<file path="config.mk">
export PLATFORM = ihp-sg13g2
export DESIGN_NAME = data_split
export DESIGN_NICKNAME = d
export VERILOG_FILES = /design/src/rtl/data_split.sv
export SDC_FILE = /design/constraint.sdc
export NUM_CORES = 1
export LEC_CHECK = 0
export ABC_AREA = 1
export ABC_CLOCK_PERIOD_IN_PS = 1800
export BUFFER_PORTS_ARGS = -buffer_cell sg13g2_buf_1
export CORE_MARGIN = 20
export CORE_UTILIZATION = 58
export CTS_CLUSTER_DIAMETER = 60
export DETAILED_ROUTE_END_ITERATION = 6
export GPL_TIMING_DRIVEN = 0
export HOLD_SLACK_MARGIN = 0.15
export PLACE_DENSITY = 0.87
export SYNTH_ARGS = -nofsm -noshare
export SYNTH_HDL_FRONTEND = slang
export SYNTH_SLANG_ARGS = --single-unit
</file>
<file path="constraint.sdc">
create_clock -name clk -period 1.8 [get_ports clk]
set_input_delay 0 -clock clk [delete_from_list [all_inputs] [get_ports clk]]
set_output_delay 0 -clock clk [all_outputs]
set_load 0.05 [all_outputs]
</file>
<file path="src/rtl/data_split.sv">
// rtl/data_split.sv - wide-word to DW-bit beat serializer (DATA_SPLIT_MSB_FIRST_EN selects MSB-slice-first order)
module data_split #(
  parameter int DW = 8,
  parameter int NB = 4
) (
  input  logic               clk,
  input  logic               rst_n,
  input  logic [DW*NB-1:0]   data_in,
  input  logic               valid_a,
  output logic               ready_a,
  output logic               valid_b,
  input  logic               ready_b,
  output logic [DW-1:0]      data_out,
  output logic               last_b
);

  localparam int CW = $clog2(NB);
  localparam logic [CW-1:0] LAST = CW'(NB - 1);

  typedef enum logic {IDLE, SEND} state_t;

  state_t            state, state_nxt;
  logic [CW-1:0]     cnt, cnt_nxt;
  logic [DW*NB-1:0]  hold, hold_nxt;
  logic [DW-1:0]     dout, dout_nxt;

  // Pick beat k of a word in the configured slice order.
  function automatic logic [DW-1:0] beat(input logic [DW*NB-1:0] w, input logic [CW-1:0] k);
    int idx;
`ifdef DATA_SPLIT_MSB_FIRST_EN
    idx = NB - 1 - int'(k);
`else
    idx = int'(k);
`endif
    return w[DW*idx +: DW];
  endfunction

  // State, counter, holding word and presented beat; reset clears everything at once.
  always_ff @(posedge clk or negedge rst_n) begin
    if (!rst_n) begin
      state <= IDLE;
      cnt   <= '0;
      hold  <= '0;
      dout  <= '0;
    end else begin
      state <= state_nxt;
      cnt   <= cnt_nxt;
      hold  <= hold_nxt;
      dout  <= dout_nxt;
    end
  end

  // Next state: accept in IDLE, step through beats in SEND, reload on the last beat if a word waits.
  always_comb begin
    state_nxt = state;
    cnt_nxt   = cnt;
    hold_nxt  = hold;
    dout_nxt  = dout;
    ready_a   = 1'b0;
    case (state)
      IDLE: begin
        ready_a = 1'b1;
        if (valid_a) begin
          state_nxt = SEND;
          cnt_nxt   = '0;
          hold_nxt  = data_in;
          dout_nxt  = beat(data_in, '0);
        end
      end
      SEND: begin
        if (ready_b) begin
          if (cnt != LAST) begin
            cnt_nxt  = cnt + 1'b1;
            dout_nxt = beat(hold, cnt + 1'b1);
          end else begin
            ready_a = 1'b1;
            if (valid_a) begin
              cnt_nxt  = '0;
              hold_nxt = data_in;
              dout_nxt = beat(data_in, '0);
            end else begin
              state_nxt = IDLE;
            end
          end
        end
      end
      default: state_nxt = IDLE;
    endcase
  end

  assign valid_b  = (state == SEND);
  assign last_b   = valid_b && (cnt == LAST);
  assign data_out = dout;

endmodule

</file>
* Word level (Yosys, flattened, before mapping)
Cells that the tools add are included.
** Word-level totals
- Register bits :: 43
- Bits of input ports :: 36
- Output and inout port bits :: 11
- Logic and storage cells :: 32
** Operators by class
- Add/subtract/negate cells :: 1
- Equality and inequality tests :: 4
- Shifts and indexed selects :: 1
- Muxes and demuxes :: 19
- Bitwise gates (word level) :: 1
- Reductions and logical operators :: 2
** Operators by type and width (number)
- $mux W32 :: 3
- $pmux W32 S2 :: 1
- $shiftx A32 B6 Y8 :: 1
- $mux W8 :: 3
- $pmux W8 S2 :: 1
- $mux W2 :: 3
- $ne A2 B2 Y1 const B :: 3
- $mux W1 :: 5
- $pmux W1 S2 :: 2
- $pmux W2 S2 :: 1
- $add A2 B1 Y2 const B :: 1
- $eq A2 B2 Y1 const B :: 1
- $reduce_and A2 Y1 :: 1
- $logic_and A1 B1 Y1 :: 1
- $not A1 Y1 :: 1

* Longest topological paths before layout
Gate-level depths: netlist (run 1).
- Depth in word-level cells :: 5
- Gate-level depth with buffers :: 9
- Mapped depth without buffers :: 7

* Worst setup path before layout (run 1)
OpenSTA, ideal clock, no wires.
- Path type :: flip-flop to flip-flop
- Start :: register state, in the netlist valid_b
- End :: register hold[0]
- Library setup time :: 0.126 ns
- Data arrival time :: 1.085 ns
- Data required time :: 1.674 ns
- Slack :: 0.589 ns
- Cell stages (with the launch flop) :: 9
- Clock period less this slack :: 1.211 ns
- Cells stage by stage :: dfrbpq_1 -> buf_8 -> inv_1 -> nor2_1 -> a21oi_2 -> nand2_2 -> buf_8 -> buf_8 -> o21ai_1
** Between the ends
- Word-level cells in the longest chain between the ends :: 2
** Ends and longest elaborated chain
- start: declaration :: RTL line 22 : state_t state, state_nxt;
- start signal: assignment :: RTL line 46 : state <= state_nxt;
- $ne A2 B2 Y1 (no source line) or $not A1 Y1 (tied branches)
- $reduce_and A2 Y1 (no source line) or $pmux W32 S2 (tied branches)
- end signal: assignment :: RTL line 48 : hold <= hold_nxt;
- end: declaration :: RTL line 24 : logic [DW*NB-1:0] hold, hold_nxt;
Parallel ways exist; a longest one is shown, timed or not.
A chain may end at the register's enable or synchronous reset.

* Worst setup path after layout (run 1)
- Start :: register cnt[1]
- End :: register hold[30]
** Between the ends
- Word-level cells in the longest chain between the ends :: 3
** Ends and longest elaborated chain
- start: declaration :: RTL line 23 : logic [CW-1:0] cnt, cnt_nxt;
- start signal: assignment :: RTL line 47 : cnt <= cnt_nxt;
- $ne A2 B2 Y1 :: RTL line 72 : if (cnt != LAST) begin
- $ne A2 B2 Y1 (no source line)
- $reduce_and A2 Y1 (no source line)
Every way passes these cells.

==> qor.csv, run 1 <==
stage,metric,value,unit
timing,min_period_over_period,94.3,%
timing,period_needed,1.70,ns
clock_network,clock_tree.root_cell,buf_4,
setup_path,crit_path_end,hold[30]$_DFFE_PN0P_,
power,p_per_area,717,nW/um^2
timing,rsz0062_at_grt,no,
drt,wl,7560,um
layout,n_fill_cell,192,
drt,drtPass1Iterations,4,
timing,holdWs,0.162,ns
drt,ant_nets,0,
layout,drive_gt1_share,10.1,%
grt,grt_max_degree,9,
synth,synth_fp_nets,262,
layout,most-common-layout-cells,"nand2_1, buf_1, dfrbpq_1",
clock_network,clk_latency,0.22,ns
timing,setup_tns,0,ns
grt,grt_use_total,7.83,%
status,outcome,"finished, final reports clean",
drt,drtIter0Drc,99,
clock_network,max-clock-path-buffers,2,
clock_network,numCtsBuffers,9,
layout,fin_area,4680,um^2
setup_path,start_kind,flip-flop,
layout,fin_nets,371,
clock_network,postCtsSetupBuffers,0,
timing,fmax,589,MHz
grt,first_global_vias,1843,
setup_path,critPathMaxFanout,8,
timing,fin_worst_skew,0.00404,ns
timing,final_hold_viol_count,0,
drt,routed_via_density,5.46,
timing,finalMaxSlewViolations,0,
synth,synth.avg_cell_area,15.5,um^2
drt,drc,0,
setup_path,rrSetupSlack,0.10,ns
timing,drv_fanout,0,
hold_path,hp-class,input pin to asynchronous set/reset pin,
clock_network,clock_sinks,37,
timing,tightest_slew,0.271,ns
layout,syn_to_final_growth,33.7,%
timing,setup_viol,0,
floorplanning,num_tap_cells,0,
synth,ys_ff_latch,37,
layout,fin_util,84.3,%
place,port_buffers,46,
synth,synth_seq_area_share,51.8,%
setup_path,startpoint,cnt[1]$_DFFE_PN0P_,
run,drv_cap,0,
place,dp_hpwl,5350,um
setup_path,cp.arrival,1.80,ns
synth,netlist_area,3500,um^2
setup_path,crit_type,flip-flop to flip-flop,
synth,postSynthCellCount,226,
power,ir_drop,8.84,mV
floorplanning,die-height,118,um
power,p_leak,97.7,nW
layout,diodes,0,
power,p_total,3.36,mW
timing,relSlewSlack,89.2,%
floorplanning,die_w,118,um
place,dpl_cell_area,3960,um^2
setup_path,reg2reg_depth,10,
floorplanning,fp-row-count,19,
setup_path,end_kind,flip-flop,
synth,yosys_warnings,1,
drt,vias,1835,
setup_path,worstReg2RegEnd,hold[30]$_DFFE_PN0P_,
floorplanning,die-area,13900,um^2
clock_network,cts_tree,built,
clock_network,ctsHtreeMaxLevel,3,
setup_path,regToRegStartpoint,cnt[1]$_DFFE_PN0P_,
clock_network,clk_pin_slew,0.04,ns
floorplanning,io_pins,47,
place,gp_congestion,0.510,
grt,antenna_found_initial,0,
drt,wl_per_cell,22.5,um
grt,grt_overflow_total,0,
synth,synth.distinct_cells,14,
setup_path,required,1.90,ns
layout,layout_commonest_cell,nand2_1,
floorplanning,core_area,5550,um^2
grt,grt_pass1_wl,12000,um
floorplanning,start_util,63.1,%
==> flip-flops by register name, summed over array words and instances, names as in the netlist <==
signal / count
cnt: 2
data_out: 8
hold: 26
valid_b: 1
==> stage by stage <==
step           worst slack, ns  instances
5_1_grt                 0.0336        336
4_1_cts                  0.114        336
2_1_floorplan            0.589        226
3_3_place_gp             0.687        272
6_report                 0.102        336
3_5_place_dp             0.140        289
==> area by class of cell <==
class / count / area [um^2] / area share [%]
buffer: 10 / 279 / 5.97
sequential: 37 / 1810 / 38.7
multi-input combinational: 148 / 1240 / 26.5
timing repair buffer: 98 / 1030 / 22.1
inverter: 31 / 169 / 3.60
clock buffer: 9 / 131 / 2.79
clock inverter: 3 / 16.3 / 0.349
==> cell families (layout without fill, tap and decap cells) <==
kind of cell / count (synthesis) / count (layout) / share of synthesized area (%)
buf+inv: 41 / 151 / 12.8
compound gates: 50 / 50 / 13.1
flops: 37 / 37 / 51.8
simple gates: 98 / 98 / 22.3
==> power by group <==
part	internal, mW	total [mW]	switching, mW
registers	1.62	1.74	0.126
logic	0.517	1.24	0.725
clock network	0.188	0.369	0.182
==> critical path: stages (launching register included) <==
cell	delay [ns]
dfrbpq_1	0.22
buf_16	0.09
buf_2	0.13
nand2_2	0.08
buf_1	0.16
a21oi_2	0.13
nand2_2	0.07
buf_8	0.10
buf_8	0.08
o21ai_1	0.11
dlygate4sd3_1	0.41
==> worst min path at each step <==
stage	from	end	slack (ns)
final	rst_n	hold[7]$_DFFE_PN0P_	0.16
after global routing	rst_n	valid_b$_DFF_PN0_	0.17
after CTS	rst_n	hold[7]$_DFFE_PN0P_	0.16
after detailed placement	data_in[19]	hold[19]$_DFFE_PN0P_	0.17
after global placement	data_in[15]	hold[15]$_DFFE_PN0P_	0.17
after floorplan	rst_n	cnt[0]$_DFFE_PN0P_	0.1
==> metal layers <==
| metal | wire length, um | global-route usage (%) | vias to the layer above |
|---|---|---|---|
| Metal5 | 0 | 0 | - |
| Metal4 | 345 | 0.239 | 0 |
| Metal3 | 3250 | 11.4 | 70 |
| Metal2 | 3970 | 21.0 | 809 |
| Metal1 | - | - | 956 |
==> repair_timing <==
action	4_1_cts	5_1_grt
endpoints found under the hold margin	37	0
gates resized for setup	0	2
endpoints found under the setup margin	0	6
hold buffers	35	0
==> synthesized netlist by cell type <==
| library cell | n | area, um^2 |
|---|---|---|
| nand2_1 | 63 | 457 |
| dfrbpq_1 | 37 | 1810 |
| inv_1 | 31 | 169 |
| o21ai_1 | 29 | 263 |
| a21oi_1 | 20 | 181 |
| nor2b_1 | 10 | 90.7 |
| nand2_2 | 9 | 98.0 |
| buf_8 | 8 | 189 |
| nor2_1 | 8 | 58.1 |
| nand3_1 | 4 | 36.3 |
| nor2_2 | 3 | 32.7 |
| buf_16 | 2 | 90.7 |
| a21oi_2 | 1 | 14.5 |
| nand2b_1 | 1 | 9.07 |
No activity file was read; power rests on OpenSTA's default activity.
==> run 2: changes to the inputs <==
Settings changed: CORE_MARGIN 20 to 24, SLEW_MARGIN set to 40.
==> qor.csv, run 2 (synthesized netlist as in run 1, its figures left out) <==
stage,metric,value,unit,change
status,outcome,"finished, final reports clean",,
power,ir_drop,10.0,mV,+13%
drt,wl,8100,um,+7.1%
clock_network,postCtsSetupBuffers,0,,unchanged
grt,grt_overflow_total,0,,unchanged
setup_path,start_kind,flip-flop,,
grt,grt_pass1_wl,12600,um,+5.5%
setup_path,end_kind,flip-flop,,
layout,instances_no_fill,338,,+0.60%
setup_path,crit_type,flip-flop to flip-flop,,
setup_path,reg2reg_depth,12,,+2
timing,setup_viol,0,,unchanged
clock_network,numCtsBuffers,9,,unchanged
layout,n_fill_cell,193,,+0.52%
layout,drive_gt1_share,10.1,%,-0.060 points
timing,finalMaxSlewViolations,0,,unchanged
clock_network,cts_tree,built,,
place,dpl_cell_area,3960,um^2,unchanged
clock_network,ctsHtreeMaxLevel,3,,unchanged
layout,largest_reg_flops,26,,unchanged
grt,grt_max_degree,9,,unchanged
floorplanning,die-area,15800,um^2,+14%
layout,fin_area,4710,um^2,+0.70%
clock_network,clk_pin_slew,0.04,ns,about the same
layout,most-common-layout-cells,"nand2_1, buf_1, dfrbpq_1, dlygate4sd3_1, inv_1",,
layout,multi_input_area,1240,um^2,unchanged
place,port_buffers,46,,unchanged
timing,min_period_over_period,91.8,%,-2.5 points
setup_path,required,1.88,ns,-0.02 ns
drt,ant_nets,0,,unchanged
timing,period_needed,1.65,ns,-0.0448 ns
timing,tightest_slew,0.276,ns,+0.00586 ns
timing,rsz0062_at_grt,no,,
grt,grt_use_total,7.34,%,-0.49 points
layout,top_register,hold,,
timing,fin_worst_skew,0.00713,ns,+0.00310 ns
drt,routed_via_density,5.45,,-0.21%
drt,vias,1842,,+0.38%
grt,antenna_found_initial,0,,unchanged
clock_network,clock_tree.root_cell,buf_4,,
place,dp_hpwl,5750,um,+7.4%
drt,drc,0,,unchanged
timing,fmax,605,MHz,+2.7%
layout,regArea,1810,um^2,unchanged
drt,wl_per_cell,24.0,um,+6.5%
timing,relSlewSlack,89.0,%,-0.23 points
drt,drtPass1Iterations,4,,unchanged
floorplanning,core_area,5550,um^2,unchanged
floorplanning,start_util,63.1,%,unchanged
floorplanning,die-height,126,um,+6.8%
place,placed_cells,289,,unchanged
layout,fin_nets,373,,+0.54%
power,p_per_area,723,nW/um^2,+0.81%
timing,setup_tns,0,ns,unchanged
clock_network,clk_latency,0.23,ns,about the same
place,gp_congestion,0.526,,+3.2%
timing,finalWorstSetupSlack,0.147,ns,+0.0448 ns
layout,layout_commonest_cell,nand2_1,,
clock_network,clock_sinks,37,,unchanged
setup_path,critPathMaxFanout,8,,unchanged
floorplanning,io_pins,47,,unchanged
drt,drtIter0Drc,129,,+30%
layout,diodes,0,,unchanged
timing,final_hold_viol_count,0,,unchanged
hold_path,hp-class,input pin to asynchronous set/reset pin,,
layout,syn_to_final_growth,34.6,%,
layout,fin_util,84.9,%,+0.59 points
floorplanning,fp-row-count,19,,unchanged
floorplanning,die_w,126,um,+6.8%
timing,drv_fanout,0,,unchanged
grt,first_global_vias,1913,,+3.8%
run,drv_cap,0,,unchanged
power,p_leak,97.7,nW,about the same
clock_network,max-clock-path-buffers,2,,unchanged
place,dpl_worst_slack,0.130,ns,-0.0102 ns
floorplanning,num_tap_cells,0,,unchanged
setup_path,cp.arrival,1.74,ns,-0.06 ns
[run 2: path summary, 6_finish.rpt]
path,from,to,slack (ns)
setup / recovery,cnt[1]$_DFFE_PN0P_,cnt[0]$_DFFE_PN0P_,0.15
hold / removal,rst_n,data_out[4]$_DFFE_PN0P_,0.17
setup reg to reg,cnt[1]$_DFFE_PN0P_,cnt[0]$_DFFE_PN0P_,0.15
hold reg to reg,data_out[1]$_DFFE_PN0P_,data_out[1]$_DFFE_PN0P_,0.29
max in group asynchronous,rst_n,hold[12]$_DFFE_PN0P_,1.24
min in group clk,data_out[1]$_DFFE_PN0P_,data_out[1]$_DFFE_PN0P_,0.29
[run 2: critical path, stage by stage, from the launching register on]
cell and delay (ns):
dfrbpq_1 0.22, buf_16 0.09, buf_2 0.12, nand2_2 0.08, buf_1 0.16, nand2_2 0.06, buf_1 0.18, nand2_2 0.08
nand2_2 0.09, buf_8 0.09, buf_1 0.18, nand2_1 0.10, o21ai_1 0.07
[run 2: cell type report]
| type | count | area share (%) |
|---|---|---|
| multi-input cells | 148 | 26.3 |
| clock buffers | 9 | 2.77 |
| repair buffers | 100 | 22.6 |
| inverters | 31 | 3.58 |
| flip-flops and latches | 37 | 38.5 |
| clock inverters | 3 | 0.346 |
| plain buffers | 10 | 5.93 |
[run 2: per-layer routing]
layer   vias to the layer above  routed length, um  share of wire [%]  global-route usage, %
Metal5                        -                  0                  0                      0
Metal1                      964                  -                  -                      -
Metal3                       44               3480                 43                   10.9
Metal4                        0                231                2.9                  0.177
Metal2                      834               4390                 54                   19.4
[run 2: power by group]
group          internal [mW]  total (mW)  switching (mW)
logic                  0.540        1.28           0.735
registers               1.62        1.75           0.136
clock network          0.188       0.377           0.189
total                   2.35        3.41            1.06
[run 2: per-stage QoR]
step / hold WS, ns / power [mW]
final: 0.168 / 3.41
after global routing: 0.151 / 3.57
after detailed placement: 0.170 / 2.91
after floorplan: 0.0970 / 2.59
after CTS: 0.151 / 3.37
after global placement: 0.167 / 2.83
[run 2: repair_timing]
item                                    CTS  global route
gates resized for setup                   0             2
endpoints found under the setup margin    0             6
hold buffers                             37             0
hold endpoints to repair                 37             0
==> run 3: changes to the inputs <==
Settings changed: MAX_ROUTING_LAYER set to Metal4.
==> qor.csv, run 3 (synthesized netlist as in run 1, its figures left out) <==
stage,metric,value,unit,change
timing,setup_viol,0,,unchanged
clock_network,clk_pin_slew,0.04,ns,about the same
power,p_int,2.35,mW,about the same
place,dp_hpwl,5750,um,unchanged
hold_path,holdPathEnd,data_out[1]$_DFFE_PN0P_,,
setup_path,cp.arrival,1.76,ns,+0.02 ns
floorplanning,die-height,126,um,unchanged
layout,diodes,0,,unchanged
grt,first_global_vias,1915,,+0.10%
power,power_frac_comb,37.5,%,about the same
grt,grt_max_degree,9,,unchanged
drt,drtPass1Iterations,4,,unchanged
floorplanning,core_area,5550,um^2,unchanged
hold_path,hp-class,flip-flop to flip-flop,,
clock_network,ctsHtreeMaxLevel,3,,unchanged
clock_network,clock_tree.root_cell,buf_4,,
clock_network,postCtsSetupBuffers,0,,unchanged
grt,grt_use_total,10.3,%,+2.9 points
timing,finalMaxSlewViolations,0,,unchanged
power,p_per_area,721,nW/um^2,-0.20%
layout,most-common-layout-cells,"nand2_1, buf_1, dlygate4sd3_1",,
setup_path,regToRegStartpoint,cnt[1]$_DFFE_PN0P_,,
timing,final_hold_viol_count,0,,unchanged
layout,n_fill_cell,191,,-1.0%
power,p_total,3.41,mW,+0.15%
grt,grt_overflow_total,0,,unchanged
hold_path,holdPathStages,2,,
floorplanning,start_util,63.1,%,unchanged
grt,grt_pass1_wl,12600,um,about the same
drt,wl_per_cell,24.0,um,+0.26%
drt,drc,0,,unchanged
clock_network,clk_latency,0.23,ns,about the same
timing,setup_tns,0,ns,unchanged
timing,holdWs,0.289,ns,+0.121 ns
power,p_switching,1.06,mW,+0.35%
grt,antenna_found_initial,0,,unchanged
setup_path,crit_type,flip-flop to flip-flop,,
power,p_leak,97.3,nW,-0.40%
clock_network,clock_sinks,37,,unchanged
power,ir_drop,10.0,mV,about the same
layout,top_register,hold,,
timing,min_period_over_period,92.6,%,+0.81 points
status,outcome,"finished, final reports clean",,
drt,ant_nets,0,,unchanged
layout,layout_commonest_cell,nand2_1,,
layout,drive_gt1_share,10.0,%,-0.030 points
floorplanning,num_tap_cells,0,,unchanged
setup_path,reg2reg_depth,12,,unchanged
setup_path,start_kind,flip-flop,,
drt,vias,1859,,+0.92%
clock_network,cts_tree,built,,
clock_network,max-clock-path-buffers,2,,unchanged
power,switching_share,31.2,%,+0.064 points
timing,relSlewSlack,89.7,%,+0.75 points
timing,fmax,600,MHz,-0.88%
setup_path,critPathMaxFanout,8,,unchanged
power,power_frac_clock,11.0,%,about the same
place,placed_cells,289,,unchanged
layout,instances_no_fill,339,,+0.30%
power,p_seq_share,51.4,%,about the same
layout,largest_reg_flops,26,,unchanged
setup_path,end_kind,flip-flop,,
layout,syn_to_final_growth,35.1,%,
floorplanning,io_pins,47,,unchanged
setup_path,worstReg2RegEnd,cnt[0]$_DFFE_PN0P_,,
timing,fin_worst_skew,0.00688,ns,-0.000247 ns
run,drv_cap,0,,unchanged
timing,period_needed,1.67,ns,+0.0146 ns
floorplanning,die_w,126,um,unchanged
layout,fin_nets,374,,+0.27%
setup_path,required,1.89,ns,about the same
timing,tightest_slew,0.258,ns,-0.0187 ns
timing,drv_fanout,0,,unchanged
hold_path,min_from,data_out[1]$_DFFE_PN0P_,,
floorplanning,die-area,15800,um^2,unchanged
drt,drtIter0Drc,134,,+3.9%
setup_path,rrSetupSlack,0.13,ns,about the same
drt,routed_via_density,5.48,,+0.63%
clock_network,numCtsBuffers,9,,unchanged
place,gp_congestion,0.655,,+24%
drt,wl,8150,um,+0.56%
timing,rsz0062_at_grt,no,,
place,port_buffers,46,,unchanged
floorplanning,fp-row-count,19,,unchanged
run 3: final cells by class:
| cell class | count | area [um^2] | area share [%] |
|---|---|---|---|
| Buffer | 10 | 279 | 5.91 |
| Timing Repair Buffer | 101 | 1080 | 22.9 |
| Multi-Input combinational cell | 148 | 1240 | 26.2 |
| Clock inverter | 3 | 16.3 | 0.345 |
| Sequential cell | 37 | 1810 | 38.3 |
| Clock buffer | 9 | 131 | 2.76 |
| Inverter | 31 | 169 | 3.57 |
run 3: how the worst max path moves through the flow:
| stage | from | end | slack [ns] |
|---|---|---|---|
| 6_report | cnt[1]$_DFFE_PN0P_ | cnt[0]$_DFFE_PN0P_ | 0.13 |
| 5_1_grt | cnt[1]$_DFFE_PN0P_ | hold[20]$_DFFE_PN0P_ | 0.04 |
| 4_1_cts | cnt[1]$_DFFE_PN0P_ | cnt[0]$_DFFE_PN0P_ | 0.12 |
| 3_5_place_dp | cnt[1]$_DFFE_PN0P_ | cnt[0]$_DFFE_PN0P_ | 0.13 |
| 3_3_place_gp | rst_n | data_out[7]$_DFFE_PN0P_ | 0.69 |
| 2_1_floorplan | valid_b$_DFF_PN0_ | hold[0]$_DFFE_PN0P_ | 0.59 |
run 3: per-layer routing:
metal	global-route usage, %	vias up	wire (um)
Metal1	-	969	-
Metal2	19.9	828	4330
Metal3	10.5	62	3470
Metal4	0.235	0	343
Metal5	-	-	0
run 3: per-stage QoR:
step	util (%)	instance area, um^2	worst slack (ns)
after floorplan	-	3500	0.589
after global placement	69.1	3840	0.687
after detailed placement	71.3	3960	0.130
after CTS	84.9	4710	0.119
after global routing	85.2	4730	0.0392
final	85.2	4730	0.132
run 3: power groups by stage:
stage	sequential [mW]	combinational (mW)	clock, mW
2_1_floorplan	1.86	0.732	0
3_5_place_dp	1.75	1.15	0
6_report	1.75	1.28	0.377
5_1_grt	1.78	1.38	0.415
4_1_cts	1.74	1.24	0.380
3_3_place_gp	1.75	1.08	0
run 3: timing repair:
| item | 4_1_cts | 5_1_grt |
|---|---|---|
| hold buffers | 37 | 1 |
| endpoints found under the hold margin | 37 | 1 |
| gates resized for setup | 0 | 2 |
| setup endpoints to repair | 0 | 6 |
run 3: worst max-delay path, stage by stage, from the launching register on:
cell and delay [ns]:
dfrbpq_1 0.22, buf_16 0.09, buf_2 0.12, nand2_2 0.08, buf_1 0.16, nand2_2 0.06, buf_1 0.19, nand2_2 0.08
nand2_2 0.09, buf_8 0.09, buf_1 0.19, nand2_1 0.11, o21ai_1 0.06
